===== src/rtl/cam_pixel_capture.sv =====
// DVP camera capture: assembles byte pairs into RGB444/RGB565 pixels, crops to H_ACT x V_ACT and
// writes them at line-aligned addresses. Optional colour-bar generator under `CAM_TESTPAT_EN`.
module cam_pixel_capture #(
  parameter int DATA_W = 8,
  parameter int PIX_W  = 12,
  parameter int H_ACT  = 640,
  parameter int V_ACT  = 480,
  parameter int ADDR_W = 19
) (
  input  logic              clk,
  input  logic              rstn,
  input  logic              enable,
  input  logic              fmt,
  input  logic              cam_vsync,
  input  logic              cam_href,
  input  logic [DATA_W-1:0] cam_data,
`ifdef CAM_TESTPAT_EN
  input  logic              tp_sel,
`endif
  input  logic              err_clr,
  output logic              wr_en,
  output logic [ADDR_W-1:0] wr_addr,
  output logic [PIX_W-1:0]  wr_data,
  output logic              frame_done,
  output logic [7:0]        frame_cnt,
  output logic              line_err,
  output logic              frame_err
);

  localparam logic [1:0] IDLE  = 2'd0;
  localparam logic [1:0] ARM   = 2'd1;
  localparam logic [1:0] FRAME = 2'd2;

  localparam int X_W = $clog2(H_ACT + 1);
  localparam int Y_W = $clog2(V_ACT + 1) + 1;
  localparam logic [X_W-1:0]    H_MAX  = X_W'(H_ACT);
  localparam logic [Y_W-1:0]    V_LIM  = Y_W'(V_ACT);
  localparam logic [ADDR_W-1:0] H_STEP = ADDR_W'(H_ACT);

  logic              vs_p0, hr_p0, vs_p1, hr_p1;
  logic [DATA_W-1:0] data_p0;
  logic [1:0]        state;
  logic              phase;
  logic [7:0]        byte_a;
  logic [X_W-1:0]    pix_x;
  logic [Y_W-1:0]    line_y;
  logic [ADDR_W-1:0] line_base;
  logic [PIX_W-1:0]  pix_word;

  function automatic logic [PIX_W-1:0] form_pixel(input logic f, input logic [7:0] a,
                                                  input logic [7:0] b);
    logic [11:0] p12;
    logic [15:0] p16;
    logic [15:0] r;
    p12 = f ? {a[7:4], a[2:0], b[7], b[4:1]} : {a[3:0], b};
    p16 = f ? {a, b} : {a[3:0], a[3], b[7:4], b[7:6], b[3:0], b[3]};
    r   = (PIX_W == 16) ? p16 : {4'b0, p12};
    return r[PIX_W-1:0];
  endfunction

  function automatic logic [Y_W-1:0] sat_inc_y(input logic [Y_W-1:0] v);
    return (v == '1) ? v : v + 1'b1;
  endfunction

  logic vs_fall, vs_rise, hr_fall, in_frame, pix_ok, frame_end, line_bad, frame_bad;

  assign vs_fall   = vs_p1 & ~vs_p0;
  assign vs_rise   = ~vs_p1 & vs_p0;
  assign hr_fall   = hr_p1 & ~hr_p0;
  assign in_frame  = (state == FRAME);
  assign pix_ok    = in_frame & hr_p0 & phase & (pix_x < H_MAX) & (line_y < V_LIM);
  assign frame_end = in_frame & vs_rise;
  assign line_bad  = in_frame & hr_fall & (line_y < V_LIM) & ((pix_x != H_MAX) | phase);
  assign frame_bad = frame_end & (line_y != V_LIM);

`ifdef CAM_TESTPAT_EN
  localparam logic [X_W-1:0] BAR_X = X_W'(H_ACT / 8);

  function automatic logic [PIX_W-1:0] bar_colour(input logic [2:0] idx);
    logic [15:0] c16;
    logic [11:0] c12;
    logic [15:0] r;
    case (idx)
      3'd0:    begin c16 = 16'hFFFF; c12 = 12'hFFF; end
      3'd1:    begin c16 = 16'hFFE0; c12 = 12'hFF0; end
      3'd2:    begin c16 = 16'h07FF; c12 = 12'h0FF; end
      3'd3:    begin c16 = 16'h07E0; c12 = 12'h0F0; end
      3'd4:    begin c16 = 16'hF81F; c12 = 12'hF0F; end
      3'd5:    begin c16 = 16'hF800; c12 = 12'hF00; end
      3'd6:    begin c16 = 16'h001F; c12 = 12'h00F; end
      default: begin c16 = 16'h0000; c12 = 12'h000; end
    endcase
    r = (PIX_W == 16) ? c16 : {4'b0, c12};
    return r[PIX_W-1:0];
  endfunction

  assign pix_word = tp_sel ? bar_colour(3'(pix_x / BAR_X))
                           : form_pixel(fmt, byte_a, data_p0[7:0]);
`else
  assign pix_word = form_pixel(fmt, byte_a, data_p0[7:0]);
`endif

  // stage p0/p1: registered sync copies and their delayed versions for edge detection
  always_ff @(posedge clk or negedge rstn) begin
    if (!rstn) begin
      vs_p0   <= 1'b0;
      hr_p0   <= 1'b0;
      vs_p1   <= 1'b0;
      hr_p1   <= 1'b0;
      data_p0 <= '0;
    end else begin
      vs_p0   <= cam_vsync;
      hr_p0   <= cam_href;
      vs_p1   <= vs_p0;
      hr_p1   <= hr_p0;
      data_p0 <= cam_data;
    end
  end

  always_ff @(posedge clk or negedge rstn) begin
    if (!rstn) begin
      state      <= IDLE;
      frame_done <= 1'b0;
      frame_cnt  <= '0;
    end else begin
      frame_done <= frame_end;
      case (state)
        IDLE:    if (enable) state <= ARM;
        ARM:     if (vs_fall) state <= FRAME;
        FRAME:   if (vs_rise) begin
                   state     <= enable ? ARM : IDLE;
                   frame_cnt <= frame_cnt + 8'd1;
                 end
        default: state <= IDLE;
      endcase
    end
  end

  // pix_x stops at H_ACT, so over-long lines crop silently instead of flagging line_err
  always_ff @(posedge clk or negedge rstn) begin
    if (!rstn) begin
      phase     <= 1'b0;
      byte_a    <= '0;
      pix_x     <= '0;
      line_y    <= '0;
      line_base <= '0;
    end else if (state == ARM && vs_fall) begin
      phase     <= 1'b0;
      pix_x     <= '0;
      line_y    <= '0;
      line_base <= '0;
    end else if (in_frame) begin
      if (hr_p0) begin
        phase <= ~phase;
        if (!phase) byte_a <= data_p0[7:0];
        else if (pix_x < H_MAX) pix_x <= pix_x + 1'b1;
      end else begin
        phase <= 1'b0;
        if (hr_fall) begin
          pix_x     <= '0;
          line_y    <= sat_inc_y(line_y);
          line_base <= line_base + H_STEP;
        end
      end
    end else begin
      phase <= 1'b0;
    end
  end

  // stage p1 -> output: registered frame-buffer write port
  always_ff @(posedge clk or negedge rstn) begin
    if (!rstn) begin
      wr_en   <= 1'b0;
      wr_addr <= '0;
      wr_data <= '0;
    end else begin
      wr_en <= pix_ok;
      if (pix_ok) begin
        wr_addr <= line_base + ADDR_W'(pix_x);
        wr_data <= pix_word;
      end
    end
  end

  always_ff @(posedge clk or negedge rstn) begin
    if (!rstn) begin
      line_err  <= 1'b0;
      frame_err <= 1'b0;
    end else begin
      line_err  <= line_bad | (line_err & ~err_clr);
      frame_err <= frame_bad | (frame_err & ~err_clr);
    end
  end

endmodule

===== config.mk =====
export PLATFORM = asap7
export DESIGN_NAME = cam_pixel_capture
export DESIGN_NICKNAME = d
export VERILOG_FILES = /design/src/rtl/cam_pixel_capture.sv
export SDC_FILE = /design/constraint.sdc
export NUM_CORES = 1
export LEC_CHECK = 0
export BUFFER_PORTS_ARGS = -buffer_cell BUFx2_ASAP7_75t_R
export CORE_UTILIZATION = 45
export CORNER = WC
export DETAILED_ROUTE_END_ITERATION = 10
export GPL_TIMING_DRIVEN = 0
export PLACE_DENSITY = 0.65
export REMOVE_ABC_BUFFERS = 1
export SLEW_MARGIN = 20
export SYNTH_ARGS = -nofsm -noshare
export SYNTH_HDL_FRONTEND = slang
export SYNTH_SLANG_ARGS = --single-unit

===== constraint.sdc =====
# times in ps, capacitances in fF
create_clock -name clk -period 425 [get_ports clk]
set_clock_uncertainty 20 [all_clocks]
set_input_delay 85 -clock clk [delete_from_list [all_inputs] [get_ports clk]]
set_output_delay 85 -clock clk [all_outputs]
set_load 1 [all_outputs]

==> results of run 1 <==
## critical path, stage by stage, from the launching register on
cell	delay, ps
DFFASRHQNx1	114
OR4x1	71
BUFx3	36
BUFx6f	26
AO221x2	69
BUFx3	38
OAI21x1	17
AND3x1	38
## per-layer routing
layer	track usage	vias up	wire, um	part of all wire
M3	0.163	257	705	0.51
M2	0.184	2892	521	0.38
M4	0.0286	29	127	0.092
M1	-	1979	-	-
M7	0	-	0	0
M6	0	0	0	0
M5	0.0175	0	29	0.021
## how the worst max path moves through the flow
| stage | depth (start not counted) | end | slack (ps) |
|---|---|---|---|
| 2_1_floorplan | 5 | line_base[15] | -121 |
| 4_1_cts | 7 | line_y[8] | -30 |
| 6_report | 7 | line_base[15] | -32 |
| 5_1_grt | 8 | line_y[8] | -36 |
| 3_5_place_dp | 6 | wr_data[0] | -199 |
| 3_3_place_gp | 6 | wr_data[0] | -197 |
## cells by family after synthesis
| logic type | after synthesis | share of synthesized area |
|---|---|---|
| flops | 98 | 0.519 |
| xor+xnor | 25 | 0.0566 |
| simple gates | 138 | 0.179 |
| compound gates | 113 | 0.169 |
| buf+inv | 102 | 0.0758 |
| other cells | 1 | 0.000611 |
## per-stage QoR
| stage | cells | instance area (um^2) | util | setup WS [ps] | setup TNS, ps |
|---|---|---|---|---|---|
| after global placement | 697 | 80.6 | 0.516 | -197 | -8152 |
| after CTS | 798 | 90.7 | 0.581 | -29.7 | -466 |
| final | 826 | 93.3 | 0.597 | -31.9 | -371 |
| after floorplan | 548 | 73.8 | - | -121 | -4043 |
| after global routing | 826 | 93.3 | 0.597 | -36.2 | -617 |
| after detailed placement | 703 | 82.0 | 0.525 | -199 | -6579 |
## layout by cell type, fill, tap and decap left out, types with 9 or more instances in the layout
cell type,netlist,final
BUFx2,18,131
OR3x1,23,23
OR2x2,10,10
BUFx3,7,22
DFFASRHQNx1,98,98
TIEHIx1,1,98
INVx1,72,70
AO21x1,41,40
OR4x1,13,11
XNOR2x2,14,14
OA211x2,20,20
AND2x2,25,24
BUFx4,0,9
NAND2x1,27,27
AND3x1,15,14
OA21x2,18,18
OAI21x1,18,18
## report_power, final
| group | internal, mW | switching (mW) |
|---|---|---|
| registers | 0.211 | 0.0231 |
| logic | 0.119 | 0.101 |
| clock network | 0.0503 | 0.0693 |
## state kept, by name, indices dropped and copies added (netlist names), 2 cells and up
register / count
wr_addr: 19
line_base: 12
wr_data: 12
line_y: 10
pix_x: 10
byte_a: 8
data_p0: 8
frame_cnt: 8
state: 2
## final cells by class
type | count | area, um^2 | share of cell area
tap | 92 | 2.68 | 0.0287
tie | 98 | 4.29 | 0.0459
clock inverter | 3 | 0.262 | 0.00281
inverter | 76 | 3.51 | 0.0376
multi-input combinational | 278 | 29.7 | 0.318
timing repair inverter | 3 | 0.379 | 0.00406
sequential | 98 | 37.1 | 0.398
timing repair buffer | 165 | 14.0 | 0.149
clock buffer | 13 | 1.44 | 0.0155
## timing repair
action                                  in CTS  in global routing
endpoints found under the setup margin      70                 57
setup buffers                               52                 25
hold buffers                                24                  1
gates cloned                                 3                  2
pin swaps                                   30                 38
gates resized for setup                     25                 16
endpoints found under the hold margin       30                  4
==> results.yml, run 1 <==
drt:
  dr.pass1.iters: 4
  via_per_inst: 6.24
  ant_nets: 0
  dr_total_vias: 5157
  drt_iter0_drc: 157
  wl_per_cell_um: 1.68
  drc_errors: 0
  drt-total-wl_um: 1380
run_status:
  status: "finished, violations left"
  violations: "setup timing"
yosys:
  synth_common_cells: "98 x DFFASRHQNx1, 72 x INVx1, 41 x AO21x1"
  synthDominantCellAreaShare: 0.519
  synthTopCellsByArea: "DFFASRHQNx1 52%, AO21x1 5.0%, INVx1 4.4%"
  yosys_warnings: 1
  syn_area_um2: 71.6
  synth_area_leader_cell: "DFFASRHQNx1"
  synth-async-reset-ratio: 1.00
  synth_seq_area_share: 0.519
  yosysMostFrequentCell: "DFFASRHQNx1"
  synth_cells: 477
  ys_types: 34
  synth_flop_cell: "DFFASRHQNx1"
  synth.avg_cell_area_um2: 0.150
  synth-seq-cells: 98
sta:
  fin_crit_sh: 1.08
  worstMarginPinSlew_ps: 204
  finalMaxSlewViolations: 0
  rsz0062_at_grt: "yes"
  fin_crit_ps: 457
  max_freq_ghz: 2.19
  slew_headroom: 0.364
  setup_ws_ps: -31.9
  setup_violations: 23
  hold_viol: 0
  hold_ws_ps: 14.4
worst_hold_path:
  worstHoldEndpoint: "data_p0[6]"
  hp-start: "cam_data[6]"
  holdPathStages: 3
  min_path_type: "primary input to register"
final_layout:
  n_fill_cell: 838
  areaGrowthSynthToFinish_pct: 30.4
  n_antenna_cell: 0
  drive_gt1_frac: 0.409
  fin_nets: 744
cts:
  cts_tree: "done"
  clkSlewWorstSetupHoldPaths_ps: 43
  clk_latency_ps: 96
  htreeDepth: 3
  cts_buffer_depth: 2
  cts_num_sinks: 98
  numCtsBuffers: 9
  root_buffer: "BUFx4"
power:
  p_leak_nw: 1090
  power_density_nw_per_um2: 6160
  total_power_uw: 575
  ir_worst_vdd_mv: 1.83
setup_path:
  r2r-end: "line_base[15]"
  r2r_start: "state[0]"
  worst_setup_path_start_kind: "register"
  crit_type: "register to register"
  end_kind: "register"
  r2r_cells: 7
  reg2reg_slack_ps: -32
  path_max_fanout: 5
  critPathLaunch: "state[0]"
  cp.required_ps: 474
  cp.arrival_ps: 506
floorplanning:
  die_w_um: 14.6
  die_h_um: 14.6
  io_pins: 58
  dieArea_um2: 214
  core-area_um2: 156
  start_util: 0.458
  num_rows: 46
grt:
  grt_remaining_overflow: 0
  grt_max_degree: 31
  grt_use_total: 0.0804
  grt_pass1_vias: 4723
  grt_pass1_wl_um: 2230
placement:
  io_buffers: 57
  globalplace.congestion: 0.553
  dpl.hpwl_um: 881
run:
  max_cap_viol_count: 0
(Power assumes the default switching activity.)
==> inputs of run 2 (changes only) <==
--- a/config.mk
+++ b/config.mk
@@ -12,6 +12,7 @@
 export GPL_TIMING_DRIVEN = 0
 export PLACE_DENSITY = 0.65
 export REMOVE_ABC_BUFFERS = 1
+export SKIP_LAST_GASP = 1
 export SLEW_MARGIN = 20
 export SYNTH_ARGS = -nofsm -noshare
 export SYNTH_HDL_FRONTEND = slang
==> results.yml, run 2 (same netlist as run 1, synthesis figures left out) <==
grt:
  grt_pass1_vias: 4717
  grt_remaining_overflow: 0
  grt_use_total: 0.0802
  grt_pass1_wl_um: 2230
  grt_max_degree: 31
drt:
  dr_total_vias: 5098
  via_per_inst: 6.17
  drc_errors: 0
  route.m3.wl_um: 698
  m4WireLength_um: 128
  drt_iter0_drc: 149
  wl_per_cell_um: 1.67
  ant_nets: 0
  drt-total-wl_um: 1380
  dr.pass1.iters: 4
  wirelength_m2_um: 525
floorplanning:
  dieArea_um2: 214
  start_util: 0.458
  die_w_um: 14.6
  num_rows: 46
  io_pins: 58
  core-area_um2: 156
  die_h_um: 14.6
final_layout:
  largest-register: "wr_addr"
  final_common_cell: "BUFx2"
  largestRegisters: "wr_addr (19), line_base (12), wr_data (12)"
  mostFrequentLayoutCells: "131 x BUFx2, 98 x DFFASRHQNx1, 98 x TIEHIx1, 70 x INVx1, 40 x AO21x1"
  n_fill_cell: 839
  drive_gt1_frac: 0.414
  n_antenna_cell: 0
  largest_reg_flops: 19
  areaGrowthSynthToFinish_pct: 30.6
  fin_nets: 744
  postLayoutCoreUtil: 0.598
placement:
  dpl.hpwl_um: 881
  globalplace.congestion: 0.553
  io_buffers: 57
setup_path:
  critPathSlowestCell: "DFFASRHQNx1"
  crit_type: "register to register"
  critPathBufInv: 3
  path_delay_family: "flip-flops"
  path_max_fanout: 5
  crit_top_cell: "BUFx3"
  worst_setup_path_start_kind: "register"
  reg2reg_slack_ps: -33
  cp.arrival_ps: 507
  worstPathCellList: "OR4x1 > BUFx3 > BUFx6f > AO221x2 > BUFx3 > OAI21x1 > AND3x1"
  slowest_delay_ps: 114
  end_kind: "register"
  cp.required_ps: 474
power:
  switching_share: 0.337
  pwr-share-seq: 0.407
  power_density_nw_per_um2: 6160
  p_int_uw: 381
  pwr-share-clk: 0.207
  ir_worst_vdd_mv: 1.84
  p_switching_uw: 194
  p_leak_nw: 1090
  p_comb_frac: 0.386
sta:
  rsz0062_at_grt: "yes"
  finalMaxSlewViolations: 0
  hold_viol: 0
  fin_crit_sh: 1.08
  hold_ws_ps: 15.3
  setup_ws_ps: -33.0
  worstMarginPinSlew_ps: 207
  setup_violations: 26
  max_freq_ghz: 2.18
  fin_crit_ps: 458
  slew_headroom: 0.352
cts:
  cts_tree: "done"
  root_buffer: "BUFx4"
  cts_num_sinks: 98
  htreeDepth: 3
  clk_latency_ps: 96
  clkSlewWorstSetupHoldPaths_ps: 43
  numCtsBuffers: 9
  cts_buffer_depth: 2
run:
  max_cap_viol_count: 0
run_status:
  status: "finished, violations left"
  violations: "setup timing"
worst_hold_path:
  min_path_type: "primary input to register"
-- run 2: final cells by class --
type                       count  area [um^2]  share of cell area
multi-input combinational    279         30.0               0.321
timing repair inverter         2        0.292             0.00312
timing repair buffer         165         13.8               0.148
sequential                    98         37.1               0.397
clock buffer                  13         1.44              0.0154
clock inverter                 3        0.262             0.00281
tie                           98         4.29              0.0458
tap                           92         2.68              0.0287
inverter                      76         3.51              0.0376
-- run 2: final timing paths --
| check | from | end | cells after the start |
|---|---|---|---|
| worst max-delay path | state[0] | line_base[15] | 7 |
| worst min-delay path | cam_data[1] | data_p0[1] | 3 |
| worst max register to register | state[0] | line_base[15] | 7 |
| worst min register to register | line_err | line_err | 1 |
| max in group asynchronous | rstn | line_y[7] | 5 |
| min in group asynchronous | rstn | wr_data[0] | 4 |
-- run 2: through the flow --
stage	TNS, ps	instances	setup WS (ps)	power, mW	area (um^2)
CTS	-761	798	-29.7	0.570	90.5
finish	-377	826	-33.0	0.576	93.5
floorplan	-4043	548	-121	0.379	73.8
global route	-687	826	-36.2	0.600	93.5
detailed placement	-6579	703	-199	0.428	82.0
global placement	-8152	697	-197	0.421	80.6
-- run 2: repair_timing --
action / CTS / global route
hold endpoints to repair: 30 / 4
setup buffers: 52 / 26
hold buffers: 24 / 1
gates cloned: 3 / 2
resized for setup: 21 / 25
endpoints found under the setup margin: 70 / 63
pin swaps: 29 / 40
-- run 2: metal layers --
layer	GRT usage	share of wire
M7	0	0
M6	0	0
M5	0.0175	0.020
M4	0.0286	0.093
M3	0.163	0.51
M2	0.183	0.38
-- run 2: power groups by stage --
| stage | sequential (mW) | combinational, mW | clock, mW |
|---|---|---|---|
| finish | 0.234 | 0.223 | 0.119 |
| detailed placement | 0.250 | 0.178 | 0 |
| global route | 0.236 | 0.234 | 0.129 |
| global placement | 0.250 | 0.171 | 0 |
| floorplan | 0.246 | 0.133 | 0 |
| CTS | 0.236 | 0.212 | 0.122 |
-- run 2: tightest hold or removal path, stage by stage --
cell and delay, ps:
BUFx2 23, BUFx2 26, BUFx2 26
==> inputs of run 3 (changes only) <==
--- a/config.mk
+++ b/config.mk
@@ -6,11 +6,13 @@
 export NUM_CORES = 1
 export LEC_CHECK = 0
 export BUFFER_PORTS_ARGS = -buffer_cell BUFx2_ASAP7_75t_R
-export CORE_UTILIZATION = 45
+export CELL_PAD_IN_SITES_DETAIL_PLACEMENT = 0
+export CELL_PAD_IN_SITES_GLOBAL_PLACEMENT = 1
+export CORE_UTILIZATION = 44
 export CORNER = WC
 export DETAILED_ROUTE_END_ITERATION = 10
 export GPL_TIMING_DRIVEN = 0
-export PLACE_DENSITY = 0.65
+export PLACE_DENSITY = 0.75
 export REMOVE_ABC_BUFFERS = 1
 export SKIP_LAST_GASP = 1
 export SLEW_MARGIN = 20
==> results.yml, run 3 (same netlist as run 1, synthesis figures left out) <==
placement:
  placedCellCount: 702
  globalplace.congestion: 0.549
  place_area_um2: 81.6
  io_buffers: 57
  place_ws_ps: -210
  dpl.hpwl_um: 875
floorplanning:
  num_rows: 46
  start_util: 0.454
  dieArea_um2: 218
  core-area_um2: 158
  die_h_um: 14.8
  io_pins: 58
  die_w_um: 14.8
power:
  total_power_uw: 592
  pwr-share-clk: 0.214
  switching_share: 0.339
  p_switching_uw: 201
  p_int_uw: 390
  pwr-share-seq: 0.395
  p_comb_frac: 0.390
  ir_worst_vdd_mv: 2.42
  p_leak_nw: 1120
  power_density_nw_per_um2: 6270
drt:
  ant_nets: 0
  dr_total_vias: 5248
  drt-total-wl_um: 1420
  via_per_inst: 6.33
  drt_iter0_drc: 83
  drc_errors: 0
  wl_per_cell_um: 1.71
  dr.pass1.iters: 4
cts:
  numCtsBuffers: 9
  clkSlewWorstSetupHoldPaths_ps: 45
  cts_buffer_depth: 2
  htreeDepth: 3
  clk_latency_ps: 96
  cts_tree: "done"
  root_buffer: "BUFx4"
  cts_num_sinks: 98
final_layout:
  largestRegisters: "wr_addr (19), line_base (12), wr_data (12)"
  largest-register: "wr_addr"
  n_antenna_cell: 0
  drive_gt1_frac: 0.417
  largest_reg_flops: 19
  areaGrowthSynthToFinish_pct: 31.8
  mostFrequentLayoutCells: "131 x BUFx2, 98 x DFFASRHQNx1, 98 x TIEHIx1, 70 x INVx1, 40 x AO21x1"
  stdcell_count: 829
  final_common_cell: "BUFx2"
  fin_nets: 747
  postLayoutCellArea_um2: 94.3
setup_path:
  cp.required_ps: 472
  r2r_cells: 8
  slowest_delay_ps: 104
  crit_top_cell: "BUFx6f"
  path_delay_family: "compound AO/OA/AOI/OAI gates"
  worst_setup_path_start_kind: "register"
  cp.arrival_ps: 510
  end_kind: "register"
  cp.depth: 8
  critPathSlowestCell: "DFFASRHQNx1"
  worstPathCellList: "INVx2 > OR4x1 > BUFx3 > BUFx6f > AO221x2 > BUFx6f > OAI21x1 > OA211x2"
  crit_type: "register to register"
  path_max_fanout: 5
  critPathBufInv: 4
sta:
  hold_viol: 0
  setup_ws_ps: -38.1
  rsz0062_at_grt: "yes"
  max_freq_ghz: 2.16
  fin_crit_sh: 1.09
  worstMarginPinSlew_ps: 203
  slew_headroom: 0.367
  finalMaxSlewViolations: 0
  fin_crit_ps: 463
  setup_violations: 42
grt:
  grt_use_total: 0.0801
  grt_pass1_vias: 4780
  grt_remaining_overflow: 0
  grt_max_degree: 40
  grt_pass1_wl_um: 2250
run_status:
  violations: "setup timing"
  status: "finished, violations left"
worst_hold_path:
  min_path_type: "primary input to async pin"
run:
  max_cap_viol_count: 0
## run 3: cell count changes in the layout (fill, tap and decap cells not counted), sizes merged
cell | before | now
INV | 81 | 83
BUF | 178 | 179
## run 3: worst paths after layout
check / to / start / slack, ps
max: line_base[16] / state[1] / -38
min: data_p0[6] / rstn / 11
max reg2reg: line_base[16] / state[1] / -38
min reg2reg: line_err / line_err / 63
max in group asynchronous: wr_en / rstn / 291
min in group clk: data_p0[6] / cam_data[6] / 14
## run 3: power by group through the flow
stage               Clock (mW)  Sequential, mW  Combinational (mW)
floorplan                    0           0.246               0.133
global placement             0           0.250               0.172
detailed placement           0           0.251               0.177
CTS                      0.129           0.234               0.221
global route             0.135           0.236               0.243
finish                   0.127           0.234               0.231
## run 3: through the flow
step	hold slack, ps	util	TNS, ps
after floorplan	36.8	-	-4043
after global placement	61.7	0.512	-8298
after detailed placement	62.0	0.518	-7023
after CTS	9.78	0.580	-664
after global routing	4.51	0.598	-1020
final	10.6	0.598	-565
## run 3: per-layer routing
layer | wire length [um] | track usage | vias up
M7 | 0 | 0 | -
M6 | 0 | 0 | 0
M5 | 34 | 0.0228 | 0
M4 | 132 | 0.0204 | 36
M3 | 703 | 0.162 | 275
M2 | 545 | 0.187 | 2951
M1 | - | - | 1986
## run 3: cell type report
type,instances,area [um^2]
clock inverter,4,0.394
inverter,76,3.50
fill,851,63.3
tie,98,4.29
multi-input combinational,279,30.1
timing repair buffer,167,14.3
clock buffer,12,1.47
timing repair inverter,3,0.437
tap,92,2.68
sequential,98,37.1
## run 3: timing repair
action	in CTS	in global routing
hold buffers	24	0
cloned	3	3
setup buffers	62	21
setup endpoints to repair	70	57
endpoints found under the hold margin	36	0
pin swaps	33	41
gates resized for setup	24	30
## run 3: worst min-delay path, stage by stage
cell and delay [ps]:
BUFx2 19, BUFx5 33, BUFx16f 34
